**src/rtl/sem_mem_rr_arbiter.sv**
```systemverilog
// Round-robin arbiter giving three CPUs the shared semaphore bit memory port; ARB_HOLD_LIMIT_EN bounds LOCK hold time.
// Latency: one cycle REQ->GNT from idle, back-to-back grants after that; the memory access is combinational in the granted cycle.
// Backpressure: non-owners see RDY=0 and stall until the round-robin reaches them; a LOCKed owner keeps the port.
module sem_mem_rr_arbiter #(
    parameter int AW       = 12,
    parameter int MAX_HOLD = 16,
    parameter int HW       = 5
) (
    input  logic          CLK,
    input  logic          CLR,
    input  logic [2:0]    REQ,
    input  logic [2:0]    LOCK,
    input  logic [2:0]    WE,
    input  logic [2:0]    OE,
    input  logic [AW-1:0] A_0,
    input  logic [AW-1:0] A_1,
    input  logic [AW-1:0] A_2,
    input  logic [2:0]    DI,
    output logic [2:0]    GNT,
    output logic [2:0]    RDY,
    output logic [2:0]    DQ,
    output logic [AW-1:0] M_A,
    output logic          M_DI,
    output logic          M_WE,
    output logic          M_OE,
    input  logic          M_DQ,
    output logic          BUSY,
    output logic          ERR
);

    typedef enum logic [1:0] {IDLE, GRANT, LOCKED} state_t;

    state_t     state_q, state_d;
    logic [2:0] gnt_q, gnt_d;
    logic [1:0] last_q, last_d;
    logic [1:0] owner;
    logic       owner_hold;
    logic       rel;

`ifdef ARB_HOLD_LIMIT_EN
    logic [HW-1:0] hold_q, hold_d;
    logic          err_q, err_d;
`else
    logic [HW-1:0] cfg_unused;
    assign cfg_unused = HW'(MAX_HOLD);
`endif

    // First requester found searching upward from last+1, wrapping; one-hot, zero if none.
    function automatic logic [2:0] rr_pick(input logic [2:0] req, input logic [1:0] last);
        logic [2:0] win;
        int         idx;
        win = 3'b000;
        idx = (last == 2'd2) ? 0 : int'(last) + 1;
        for (int k = 0; k < 3; k++) begin
            if (win == 3'b000 && req[idx]) win[idx] = 1'b1;
            idx = (idx == 2) ? 0 : idx + 1;
        end
        return win;
    endfunction

    // Current owner index from the one-hot grant.
    always_comb begin
        owner = 2'd0;
        if (gnt_q[1])      owner = 2'd1;
        else if (gnt_q[2]) owner = 2'd2;
    end

    assign owner_hold = |(gnt_q & REQ & LOCK);

    // Next-state: pick from idle, enter/leave LOCKED, and re-pick on release with LAST moved to the owner.
    always_comb begin
        state_d = state_q;
        gnt_d   = gnt_q;
        last_d  = last_q;
        rel     = 1'b0;
`ifdef ARB_HOLD_LIMIT_EN
        hold_d  = hold_q;
        err_d   = 1'b0;
`endif
        case (state_q)
            IDLE: begin
                gnt_d = rr_pick(REQ, last_q);
                if (gnt_d != 3'b000) state_d = GRANT;
            end
            GRANT: begin
                if (owner_hold) begin
                    state_d = LOCKED;
`ifdef ARB_HOLD_LIMIT_EN
                    hold_d  = '0;
`endif
                end else begin
                    rel = 1'b1;
                end
            end
            LOCKED: begin
                if (!owner_hold) begin
                    rel = 1'b1;
                end else begin
`ifdef ARB_HOLD_LIMIT_EN
                    if (hold_q == HW'(MAX_HOLD - 1)) begin
                        rel   = 1'b1;
                        err_d = 1'b1;
                    end else begin
                        hold_d = hold_q + 1'b1;
                    end
`endif
                end
            end
            default: begin
                state_d = IDLE;
                gnt_d   = 3'b000;
            end
        endcase
        if (rel) begin
            last_d  = owner;
            gnt_d   = rr_pick(REQ, owner);
            state_d = (gnt_d != 3'b000) ? GRANT : IDLE;
        end
    end

    // Arbiter state registers; reset drops any in-flight access at once.
    always_ff @(posedge CLK or negedge CLR) begin
        if (!CLR) begin
            state_q <= IDLE;
            gnt_q   <= 3'b000;
            last_q  <= 2'd2;
        end else begin
            state_q <= state_d;
            gnt_q   <= gnt_d;
            last_q  <= last_d;
        end
    end

`ifdef ARB_HOLD_LIMIT_EN
    // Hold counter and one-cycle forced-release flag.
    always_ff @(posedge CLK or negedge CLR) begin
        if (!CLR) begin
            hold_q <= '0;
            err_q  <= 1'b0;
        end else begin
            hold_q <= hold_d;
            err_q  <= err_d;
        end
    end
    assign ERR = err_q;
`else
    assign ERR = 1'b0;
`endif

    // Memory port mux: the owner's address; strobes only while the owner still requests.
    always_comb begin
        case (gnt_q)
            3'b001:  M_A = A_0;
            3'b010:  M_A = A_1;
            3'b100:  M_A = A_2;
            default: M_A = '0;
        endcase
    end

    assign GNT  = gnt_q;
    assign RDY  = gnt_q & REQ;
    assign DQ   = gnt_q & {3{M_DQ}};
    assign M_DI = |(gnt_q & DI);
    assign M_WE = |(gnt_q & WE & REQ);
    assign M_OE = |(gnt_q & OE & REQ);
    assign BUSY = (state_q != IDLE);

endmodule

```
**config.mk**
```make
export PLATFORM = asap7
export DESIGN_NAME = sem_mem_rr_arbiter
export DESIGN_NICKNAME = d
export VERILOG_FILES = /design/src/rtl/sem_mem_rr_arbiter.sv
export SDC_FILE = /design/constraint.sdc
export NUM_CORES = 1
export LEC_CHECK = 0
export ABC_AREA = 1
export BUFFER_PORTS_ARGS = -buffer_cell BUFx2_ASAP7_75t_R
export CAP_MARGIN = 5
export CELL_PAD_IN_SITES_DETAIL_PLACEMENT = 1
export CELL_PAD_IN_SITES_GLOBAL_PLACEMENT = 1
export CORE_UTILIZATION = 34
export CORNER = BC
export DETAILED_ROUTE_END_ITERATION = 8
export GPL_TIMING_DRIVEN = 1
export PLACE_DENSITY = 0.88
export SYNTH_ARGS = -nofsm -noshare
export SYNTH_HDL_FRONTEND = slang
export SYNTH_SLANG_ARGS = --single-unit
```
**constraint.sdc**
```tcl
# times in ps, capacitances in fF
create_clock -name CLK -period 350 [get_ports CLK]
set_clock_uncertainty 15 [all_clocks]
set_input_delay 35 -clock CLK [delete_from_list [all_inputs] [get_ports CLK]]
set_output_delay 35 -clock CLK [all_outputs]
set_load 3 [all_outputs]
```
---- Word level (Yosys, flattened, before mapping) ----
Index checks and enable logic that the tools add are counted.
W data, S select, Z words.
word-level totals
  flip-flop bits (word level) ............. 7
  output and inout port bits .............. 26
  input port bits ......................... 54
cells by class
  bitwise operators ....................... 12
  $lt $le $gt $ge ......................... 12
  equal/unequal tests ..................... 15
  add/subtract/negate cells ............... 6
  reduce and logical (&&, ||, !) cells .... 24
  muxes and demuxes ....................... 60
operators by type and width
  cell                   count
  $mux W3                15
  $pmux W12 S3           1
  $and A3 B3 Y3          8
  $mux W1                21
  $bmux W1 S2            6
  $demux W1 S2           6
  $logic_not A3 Y1       4
  $or A3 B3 Y3           4
  $reduce_or A3 Y1       4
  $add A4 B1 Y5 const B  2
  $ge A5 B1 Y1 const B   2
  $logic_and A1 B1 Y1    10
  $lt A5 B3 Y1 const B   2
  $mux W2                5
  $mux W5                2
  $eq A3 B2 Y1 const B   3
  $add A3 B1 Y4 const B  2
  $eq A4 B2 Y1 const B   2
  $ge A4 B1 Y1 const B   2
  $lt A4 B3 Y1 const B   2
  $mux W4                2
  $add A2 B1 Y3 const B  2
  $eq A2 B2 Y1 const B   3
  $ge A3 B1 Y1 const B   2
  other kinds (14)       17

---- Longest topological paths before layout ----
Gate-level depths: netlist of the first run.
  word-level depth ........................ 21
  gate-level depth with buffers ........... 12
  mapped depth without buffers ............ 11

---- Worst setup path before layout of the first run ----
OpenSTA, ideal clock, no wires.
  path type ............................... register -> output
  start ................................... reg gnt_q[2] (netlist: GNT[2])
  end ..................................... out M_A[0]
  stages on the path, launching flop included .. 8
  required time ........................... 300.0 ps
  slack ................................... 131.2 ps
  data arrival time ....................... 168.8 ps
  path buffers ............................ 2
  path through ............................ DFFASRHQNx1 BUFx12f INVx3 NAND2x1 INVx1 BUFx2 AND3x1 AO221x1
on the way
  longest elaborated chain between the ends .. 2
RTL lines
  what                                  RTL line  RTL
  from (decl)                           34        logic [2:0] gnt_q, gnt_d;
  from (signal assigned)                129       gnt_q <= gnt_d;
  $eq A3 B3 Y1 (tied with other cells)  152       case (gnt_q)
  $pmux W12 S3 *                        152
  to (decl)                             22        output logic [AW-1:0] M_A,
Mark *: on every way between the ends. The rest lies on a longest branch, timed or not.

---- Final worst setup path of the first run ----
  start ................................... reg gnt_q[2] (netlist: GNT[2])
  end ..................................... out M_A[2]
The elaborated chain is that of the path after synthesis.

==> results of run 1 <==
where the power goes:
group,internal (uW),switching (uW)
clock network,15.1,11.9
logic,153,208
registers,45.2,31.5
total,213,252
cells by family (layout without fill, tap and decap cells):
logic type	count (synthesis)	count (layout)	synth area share [%]
simple gates	62	62	38.92
compound gates	41	41	31.21
buf+inv	26	99	12.02
flops	7	7	16.32
other cells	2	8	0.5381
xor+xnor	1	1	0.9865
worst min-delay path by stage:
stage	end	slack, ps	cells after the start
after floorplan	last_q[1]$_DFFE_PN1P_	-6	0
after global placement	last_q[1]$_DFFE_PN1P_	24	1
after detailed placement	last_q[1]$_DFFE_PN1P_	24	1
after CTS	last_q[1]$_DFFE_PN1P_	6	3
after global routing	last_q[1]$_DFFE_PN1P_	6	3
final	last_q[1]$_DFFE_PN1P_	5	3
area by class of cell:
cell class	count	area, um2
Tie cell	8	0.3499
Sequential cell	7	2.654
Timing Repair Buffer	81	5.905
Multi-Input combinational cell	104	11.56
Inverter	14	0.7582
Fill cell	370	23.31
Clock buffer	4	0.2916
Tap cell	50	1.458
worst min-delay path, delay by kind of cell:
kind                   cells  cell delay (ps)
buffers and inverters      3               34
Yosys cell counts (all sizes together):
| master | n |
|---|---|
| OR3 | 2 |
| DFFASRHQN | 7 |
| OR5 | 1 |
| OAI21 | 10 |
| XNOR2 | 1 |
| NOR2 | 15 |
| TIEHI | 1 |
| NAND2 | 14 |
| AND5 | 4 |
| NAND3 | 5 |
| OA21 | 2 |
| TIELO | 1 |
| OA211 | 3 |
| AOI21 | 4 |
| AND2 | 2 |
| NOR3 | 1 |
| AO22 | 1 |
| AO21 | 5 |
| AOI22 | 1 |
| OR4 | 1 |
| INV | 14 |
| AND3 | 17 |
| AO221 | 14 |
| AO32 | 1 |
| BUF | 12 |
per-stage QoR:
stage               total power [uW]  worst slack, ps
global route                   482.6            57.19
CTS                            467.2            67.09
global placement               434.8            94.56
finish                         465.0            68.18
floorplan                      373.7            131.2
detailed placement             439.6            88.42
registers in the layout, indices dropped and copies added (netlist names):
| register | flops |
|---|---|
| GNT | 3 |
| last_q | 2 |
| state_q | 2 |
metal layers:
| metal | vias to the layer above | track usage [%] | wire, um |
|---|---|---|---|
| M1 | 655 | - | - |
| M2 | 890 | 17.34 | 189 |
| M3 | 118 | 15.63 | 235 |
| M4 | 33 | 2.413 | 62 |
| M5 | 0 | 2.088 | 19 |
| M6 | 0 | 0 | 0 |
| M7 | - | 0 | 0 |
what timing repair did:
action / CTS / global route
setup endpoints to repair: 0 / 0
hold buffers: 3 / 0
endpoints found under the hold margin: 7 / 0
==> flow_summary_export.csv, run 1 <==
group,metric,value,unit
finish,nets,273,
pwr,irDropWorstVdd,2.943,mV
run_status,status,"finished, final reports clean",
sta,relSlewSlack,70.27,%
route,drcViolationCount,0,
cts,clk_path_buf_depth,2,
place,numPortBuffers,78,
cts,clk_latency,28,ps
synth,syn_area,16.26,um2
floorplanning,ioPinCount,80,
flow_run,cap_violations,0,
synth,netlist.area_leader.share,16.32,%
sta,fin_crit,281.8,ps
sta,fmax,3548,MHz
floorplanning,die_h,8.914,um
sta,holdWs,5.066,ps
place,dp_hpwl,435.7,um
synth,yosysSeqAreaShare,16.32,%
sta,rsz0062_at_grt,"no",
sta,fin_crit_sh,80.52,%
place,place_area,22.47,um2
global_routing,overflow,0,
cts,cts_max_level,1,
sta,hold_viol_final,0,
worst_setup_path,cp_slowest_cell,"DFFASRHQNx1",
pwr,p_leak,0.01227,uW
global_routing,grt_pass1_wl,786,um
sta,setup_violations,0,
sta,finalMaxSlewViolations,0,
finish,fin_util,49.64,%
worst_setup_path,worstSetupPathType,"flip-flop to primary output",
sta,tightest_slew,95.12,ps
route,drt_iter0_markers,27,
finish,drive_gt1_share,47.25,%
sta,fin_tns_setup,0,ps
worst_setup_path,required,300,ps
floorplanning,initial_core_util,35.12,%
synth,synth_warnings,1,
worst_setup_path,rr_worst_depth,9,
worst_setup_path,setup.worst_path.end,"M_A[2]",
cts,cts-root-buf,"BUFx2",
cts,clkSinkCount,7,
floorplanning,die_w,8.914,um
cts,path_clk_slew,12,ps
worst_setup_path,cp-end-kind,"primary output",
worst_setup_path,crit_fanout,14,
finish,diodes,0,
route,postRouteAntennaNets,0,
worst_setup_path,r2r-end,"GNT[1]$_DFFE_PN0P_",
finish,fin_area,22.98,um2
floorplanning,core-area,46.29,um2
synth,yosysUniqueCellTypes,34,
synth,synth_cells,139,
place,gp_congestion,0.5442,
finish,fin_cells,268,
route,vias,1696,
floorplanning,rows,25,
synth,synth_area_leaders,"DFFASRHQNx1 (16%), AO221x1 (13%), AND3x1 (9.1%)",
worst_setup_path,critical_path.max_stage_delay,70,ps
worst_setup_path,critPathLaunchType,"flip-flop",
global_routing,grtUsageTotal,7.766,%
worst_setup_path,crit_buf_inv,3,
synth,synth_top_area_cell,"DFFASRHQNx1",
route,drtPass1Iterations,5,
route,wl_per_cell,1.888,um
global_routing,grt_max_degree,18,
finish,final_cell_mix,"BUFx2 (85), AND3x1 (17), AO221x1 (14)",
worst_setup_path,path_cells,"INVx3 > NAND2x1 > INVx1 > AND3x1 > AO221x1 > BUFx2",
floorplanning,design.die.area,79.46,um2
pwr,power_density,20240,mW/mm2
global_routing,grt_pass1_vias,1628,
cts,cts_tree,"built",
finish,layout_commonest_cell,"BUFx2",
worst_setup_path,startpoint,"GNT[2]$_DFFE_PN0P_",
worst_setup_path,crit_cells,6,
cts,post-cts-setup-buffer-count,0,
route,post_drt_via_cell_ratio,6.328,
route,totalWireLength,506,um
worst_setup_path,r2r_slack,88,ps
worst_setup_path,critPathTopFamily,"buffers and inverters",
worst_setup_path,crit_arrival,232,ps
finish,syn_to_final_growth,41.34,%
hold_path,hold_path.class,"input pin to async pin",
worst_setup_path,timing.rr.start,"GNT[1]$_DFFE_PN0P_",
synth,synth-seq-cells,7,
cts,cts_buffers,3,
cts,ctsResizeCount,0,
synth,avgSynthCellArea,0.1170,um2
place,dp.cells,261,
(Power assumes the default switching activity.)
==> run 2: changes to the inputs <==
CORE_UTILIZATION = 29   (was 34)
PLACE_DENSITY = 0.81   (was 0.88)
clock period = 230 ps   (was 350 ps; I/O delays follow)
==> run 2 against run 1 <==
  * Total power up 76%
  * First-iteration DRC count shrank 22%
  * Wire length is 4.2% higher
  * Register-to-register slack got worse by 79 ps
  * Count of clock-buffer cells in the layout unchanged
  * Via count rose by 4.2%
  * Worst hold slack gained 4.7 ps
  * Critical path type unchanged
  * Largest cell class unchanged
  * Largest power group unchanged
==> flow_summary_export.csv, run 2 (synthesis gave the netlist of run 1 again) <==
group,metric,value,unit
pwr,power_density,32320,mW/mm2
global_routing,grt_pass1_wl,800,um
sta,layout_setup_ws,4.788,ps
floorplanning,initial_core_util,29.93,%
finish,final_cell_mix,"BUFx2 (85), BUFx3 (19), AND3x1 (16)",
floorplanning,die_h,9.487,um
route,postRouteAntennaNets,0,
floorplanning,die_w,9.487,um
cts,cts-root-buf,"BUFx2",
worst_setup_path,critPathLaunchType,"flip-flop",
place,numPortBuffers,78,
finish,layout_commonest_cell,"BUFx2",
finish,fin_area,25.34,um2
floorplanning,core-area,54.33,um2
route,dr_wl_m3,236,um
global_routing,use_m3,13.91,%
place,dp_hpwl,439,um
route,wl_m2,207,um
place,dp.cells,274,
floorplanning,ioPinCount,80,
worst_setup_path,required,192,ps
worst_setup_path,crit_fanout,13,
sta,tightest_slew,37.16,ps
global_routing,m2_usage,15.31,%
finish,fin_cells,294,
global_routing,overflow,0,
finish,drive_gt1_share,53.75,%
global_routing,m4_usage,2.848,%
global_routing,grt_busiest_layer,"M2",
cts,cts_max_level,1,
route,drtPass1Iterations,3,
route,wl_m4,67,um
sta,relSlewSlack,88.39,%
place,pre_cts_ws,3.902,ps
cts,clk_latency,28,ps
route,post_drt_via_cell_ratio,6.014,
place,place_area,23.43,um2
worst_setup_path,r2r_slack,9,ps
run_status,status,"finished, final reports clean",
sta,fmax,4440,MHz
worst_setup_path,cp-end-kind,"primary output",
cts,clk_path_buf_depth,2,
finish,nets,295,
finish,diodes,0,
sta,fin_crit_sh,97.92,%
global_routing,grtUsageTotal,6.901,%
sta,fin_crit,225.2,ps
place,gp_congestion,0.5121,
sta,setup_violations,0,
pwr,irDropWorstVdd,5.394,mV
route,totalWireLength,527,um
route,drcViolationCount,0,
cts,cts_buffers,3,
route,wl_per_cell,1.793,um
worst_setup_path,crit_arrival,187,ps
cts,path_clk_slew,12,ps
finish,syn_to_final_growth,55.87,%
floorplanning,rows,27,
global_routing,grt_max_degree,17,
worst_setup_path,worstSetupPathType,"flip-flop to primary output",
global_routing,grt_pass1_vias,1691,
flow_run,cap_violations,0,
floorplanning,design.die.area,90.00,um2
cts,cts_tree,"built",
pwr,power.total,819.0,uW
route,vias,1768,
finish,largest_reg_flops,3,
sta,finalMaxSlewViolations,0,
cts,clkSinkCount,7,
finish,fillers,407,
sta,hold_viol_final,0,
hold_path,hold_path.class,"input pin to async pin",
route,drt_iter0_markers,21,
pwr,p_leak,0.01447,uW
finish,fin_util,46.65,%
-- run 2: cell type report --
type	instances	area [um2]	share of cell area [%]
clock buffers	4	0.2916	1.151
inverters	14	0.7727	3.049
multi-input cells	105	11.84	46.72
flip-flops and latches	7	2.654	10.47
well taps	54	1.575	6.214
tie cells	8	0.3499	1.381
repair buffers	102	7.859	31.01
-- run 2: through the flow --
stage / setup TNS, ps / hold WS (ps)
global placement: 0 / 11.99
CTS: 0 / 9.656
finish: 0 / 9.737
floorplan: 0 / -17.79
detailed placement: 0 / 11.85
global route: -0.3863 / 9.371
-- run 2: final timing paths --
check / startpoint / to / depth (start not counted)
max in group asynchronous: CLR / last_q[1]$_DFFE_PN1P_ / 4
setup / recovery: GNT[1]$_DFFE_PN0P_ / M_A[8] / 7
hold reg to reg: last_q[0]$_DFFE_PN0P_ / last_q[0]$_DFFE_PN0P_ / 2
hold / removal: CLR / state_q[1]$_DFFE_PN0P_ / 4
setup reg to reg: GNT[1]$_DFFE_PN0P_ / state_q[0]$_DFFE_PN0P_ / 11
min in group CLK: LOCK[2] / state_q[1]$_DFFE_PN0P_ / 4
-- run 2: worst max-delay path, stage by stage (launching register included) --
cell	delay, ps
DFFASRHQNx1	49
BUFx3	20
NAND2x2	12
INVx2	8
BUFx6f	17
AND3x1	13
AO221x1	22
BUFx2	17
-- run 2: what timing repair did --
item                       CTS  global route
cloned                       0             1
resized for setup            5             2
setup buffers                5             7
hold endpoints to repair     7             0
setup endpoints to repair   12            14
pin swaps                    0             3
hold buffers                 3             0
-- run 2: report_power, final --
| part | internal (uW) | switching (uW) |
|---|---|---|
| combinational | 316 | 377 |
| sequential | 68.7 | 16.9 |
| clock | 22.9 | 17.6 |
-- run 2: routing by layer --
metal  part of all wire (%)  vias to the layer above
M7                        0                        -
M6                        0                        0
M5                      3.0                        0
M4                       13                       28
M3                       45                      122
M2                       39                      918
M1                        -                      700
==> run 3: changes to the inputs <==
REMOVE_ABC_BUFFERS = 1   (was default)
==> run 3 against run 2 <==
  * Maximum frequency grew 2.1%
  * Register-to-register slack about the same
  * Sequential power down 3.4%
  * Final cell count shrank 3.1%
  * Critical path type unchanged
  * Non-clock buffer count decreased by 8
  * Sequential cell count unchanged
  * Final area shrank 3.1%
  * Combinational power down 6.1%
==> flow_summary_export.csv, run 3 (synthesis gave the netlist of run 1 again) <==
group,metric,value,unit
pwr,power_density,31480,mW/mm2
floorplanning,design.die.area,90.00,um2
cts,cts_tree,"built",
floorplanning,ioPinCount,80,
cts,clk_latency,27,ps
route,wl_per_cell,1.796,um
place,pre_cts_ws,4.151,ps
global_routing,grt_busiest_layer,"M2",
route,drt_iter0_markers,46,
sta,layout_setup_ws,9.502,ps
run_status,status,"finished, final reports clean",
route,dr_wl_m3,223,um
global_routing,m2_usage,15.96,%
global_routing,grt_max_degree,17,
floorplanning,rows,27,
sta,setup_violations,0,
route,postRouteAntennaNets,0,
cts,cts_buffers,3,
cts,clk_path_buf_depth,2,
place,gp_congestion,0.5154,
finish,layout_commonest_cell,"BUFx2",
pwr,p_leak,0.01374,uW
hold_path,hold_path.class,"input pin to async pin",
global_routing,overflow,0,
route,wl_m2,200,um
finish,nets,286,
sta,hold_viol_final,0,
finish,fin_area,24.55,um2
floorplanning,initial_core_util,29.93,%
sta,relSlewSlack,86.10,%
cts,clkSinkCount,7,
sta,fin_crit_sh,95.87,%
place,place_area,23.26,um2
route,wl_m4,68,um
sta,fmax,4535,MHz
worst_setup_path,required,192,ps
finish,syn_to_final_growth,51.03,%
pwr,irDropWorstVdd,4.557,mV
floorplanning,die_w,9.487,um
floorplanning,die_h,9.487,um
worst_setup_path,crit_arrival,183,ps
sta,fin_crit,220.5,ps
cts,cts_max_level,1,
cts,path_clk_slew,10,ps
place,dp_hpwl,426.2,um
route,post_drt_via_cell_ratio,6.042,
sta,rsz0062_at_grt,"no",
global_routing,use_m3,12.52,%
worst_setup_path,worstSetupPathType,"flip-flop to primary output",
finish,drive_gt1_share,52.38,%
finish,largest_reg_flops,3,
route,drcViolationCount,0,
route,drtPass1Iterations,2,
global_routing,m4_usage,2.297,%
finish,fin_util,45.20,%
worst_setup_path,critPathLaunchType,"flip-flop",
floorplanning,core-area,54.33,um2
global_routing,grt_pass1_wl,782,um
route,totalWireLength,512,um
flow_run,cap_violations,0,
finish,fin_cells,285,
global_routing,grtUsageTotal,6.763,%
global_routing,grt_pass1_vias,1608,
finish,diodes,0,
worst_setup_path,cp-end-kind,"primary output",
worst_setup_path,crit_fanout,14,
place,numPortBuffers,78,
sta,tightest_slew,44.49,ps
finish,final_cell_mix,"BUFx2 (85), AND3x1 (16), AO221x1 (14)",
cts,cts-root-buf,"BUFx2",
place,dp.cells,272,
sta,finalMaxSlewViolations,0,
route,vias,1722,
[run 3: cell count changes in the layout (fill, tap and decap cells not counted)]
cell and delta:
NOR2x1 -1, INVx2 -1, BUFx6f -1, INVx6 +1, BUFx3 -7
[run 3: per-stage QoR]
stage | setup TNS (ps) | hold WS [ps] | power, uW
6_report | 0 | 10.47 | 772.9
5_1_grt | 0 | 11.06 | 806.5
4_1_cts | 0 | 9.997 | 756.3
3_5_place_dp | 0 | 12.06 | 698.6
3_3_place_gp | 0 | 11.80 | 696.9
2_1_floorplan | -32.38 | -17.79 | 528.8
[run 3: timing repair]
item / 4_1_cts / 5_1_grt
endpoints found under the hold margin: 7 / 0
gates resized for setup: 5 / 5
setup buffers: 1 / 7
endpoints found under the setup margin: 12 / 13
cloned: 0 / 0
pin swaps: 0 / 6
hold buffers: 3 / 0
[run 3: metal layers]
| layer | share of wire, % | vias to the layer above |
|---|---|---|
| M7 | 0 | - |
| M5 | 3.9 | 0 |
| M3 | 44 | 114 |
| M4 | 13 | 26 |
| M6 | 0 | 0 |
| M1 | - | 681 |
| M2 | 39 | 901 |
[run 3: worst max-delay path: stages, from the launching register on]
cell	delay, ps
DFFASRHQNx1	42
BUFx6f	19
INVx6	7
NAND2x2	9
INVx2	21
AND3x1	23
AO221x1	15
BUFx2	17
[run 3: layout make-up]
class                   instances  area, um2
flip-flops and latches          7      2.654
repair buffers                 94      7.100
multi-input cells             104      11.75
fillers                       405      29.77
inverters                      14     0.8311
tie cells                       8     0.3499
clock buffers                   4     0.2916
well taps                      54      1.575
[run 3: power breakdown]
group / total (uW) / internal, uW / switching, uW
sequential: 82.7 / 68.7 / 14.0
combinational: 651 / 280 / 371
clock: 39.2 / 22.9 / 16.4
total: 773 / 372 / 401
[run 3: path summary, 6_finish.rpt]
check / start / endpoint / slack [ps] / depth (start not counted)
max: GNT[2]$_DFFE_PN0P_ / M_A[6] / 10 / 7
min: CLR / state_q[0]$_DFFE_PN0P_ / 10 / 4
max reg2reg: GNT[2]$_DFFE_PN0P_ / state_q[0]$_DFFE_PN0P_ / 10 / 9
min reg2reg: last_q[0]$_DFFE_PN0P_ / last_q[0]$_DFFE_PN0P_ / 37 / 2
max in group asynchronous: CLR / last_q[1]$_DFFE_PN1P_ / 168 / 4
min in group CLK: LOCK[2] / state_q[1]$_DFFE_PN0P_ / 21 / 4
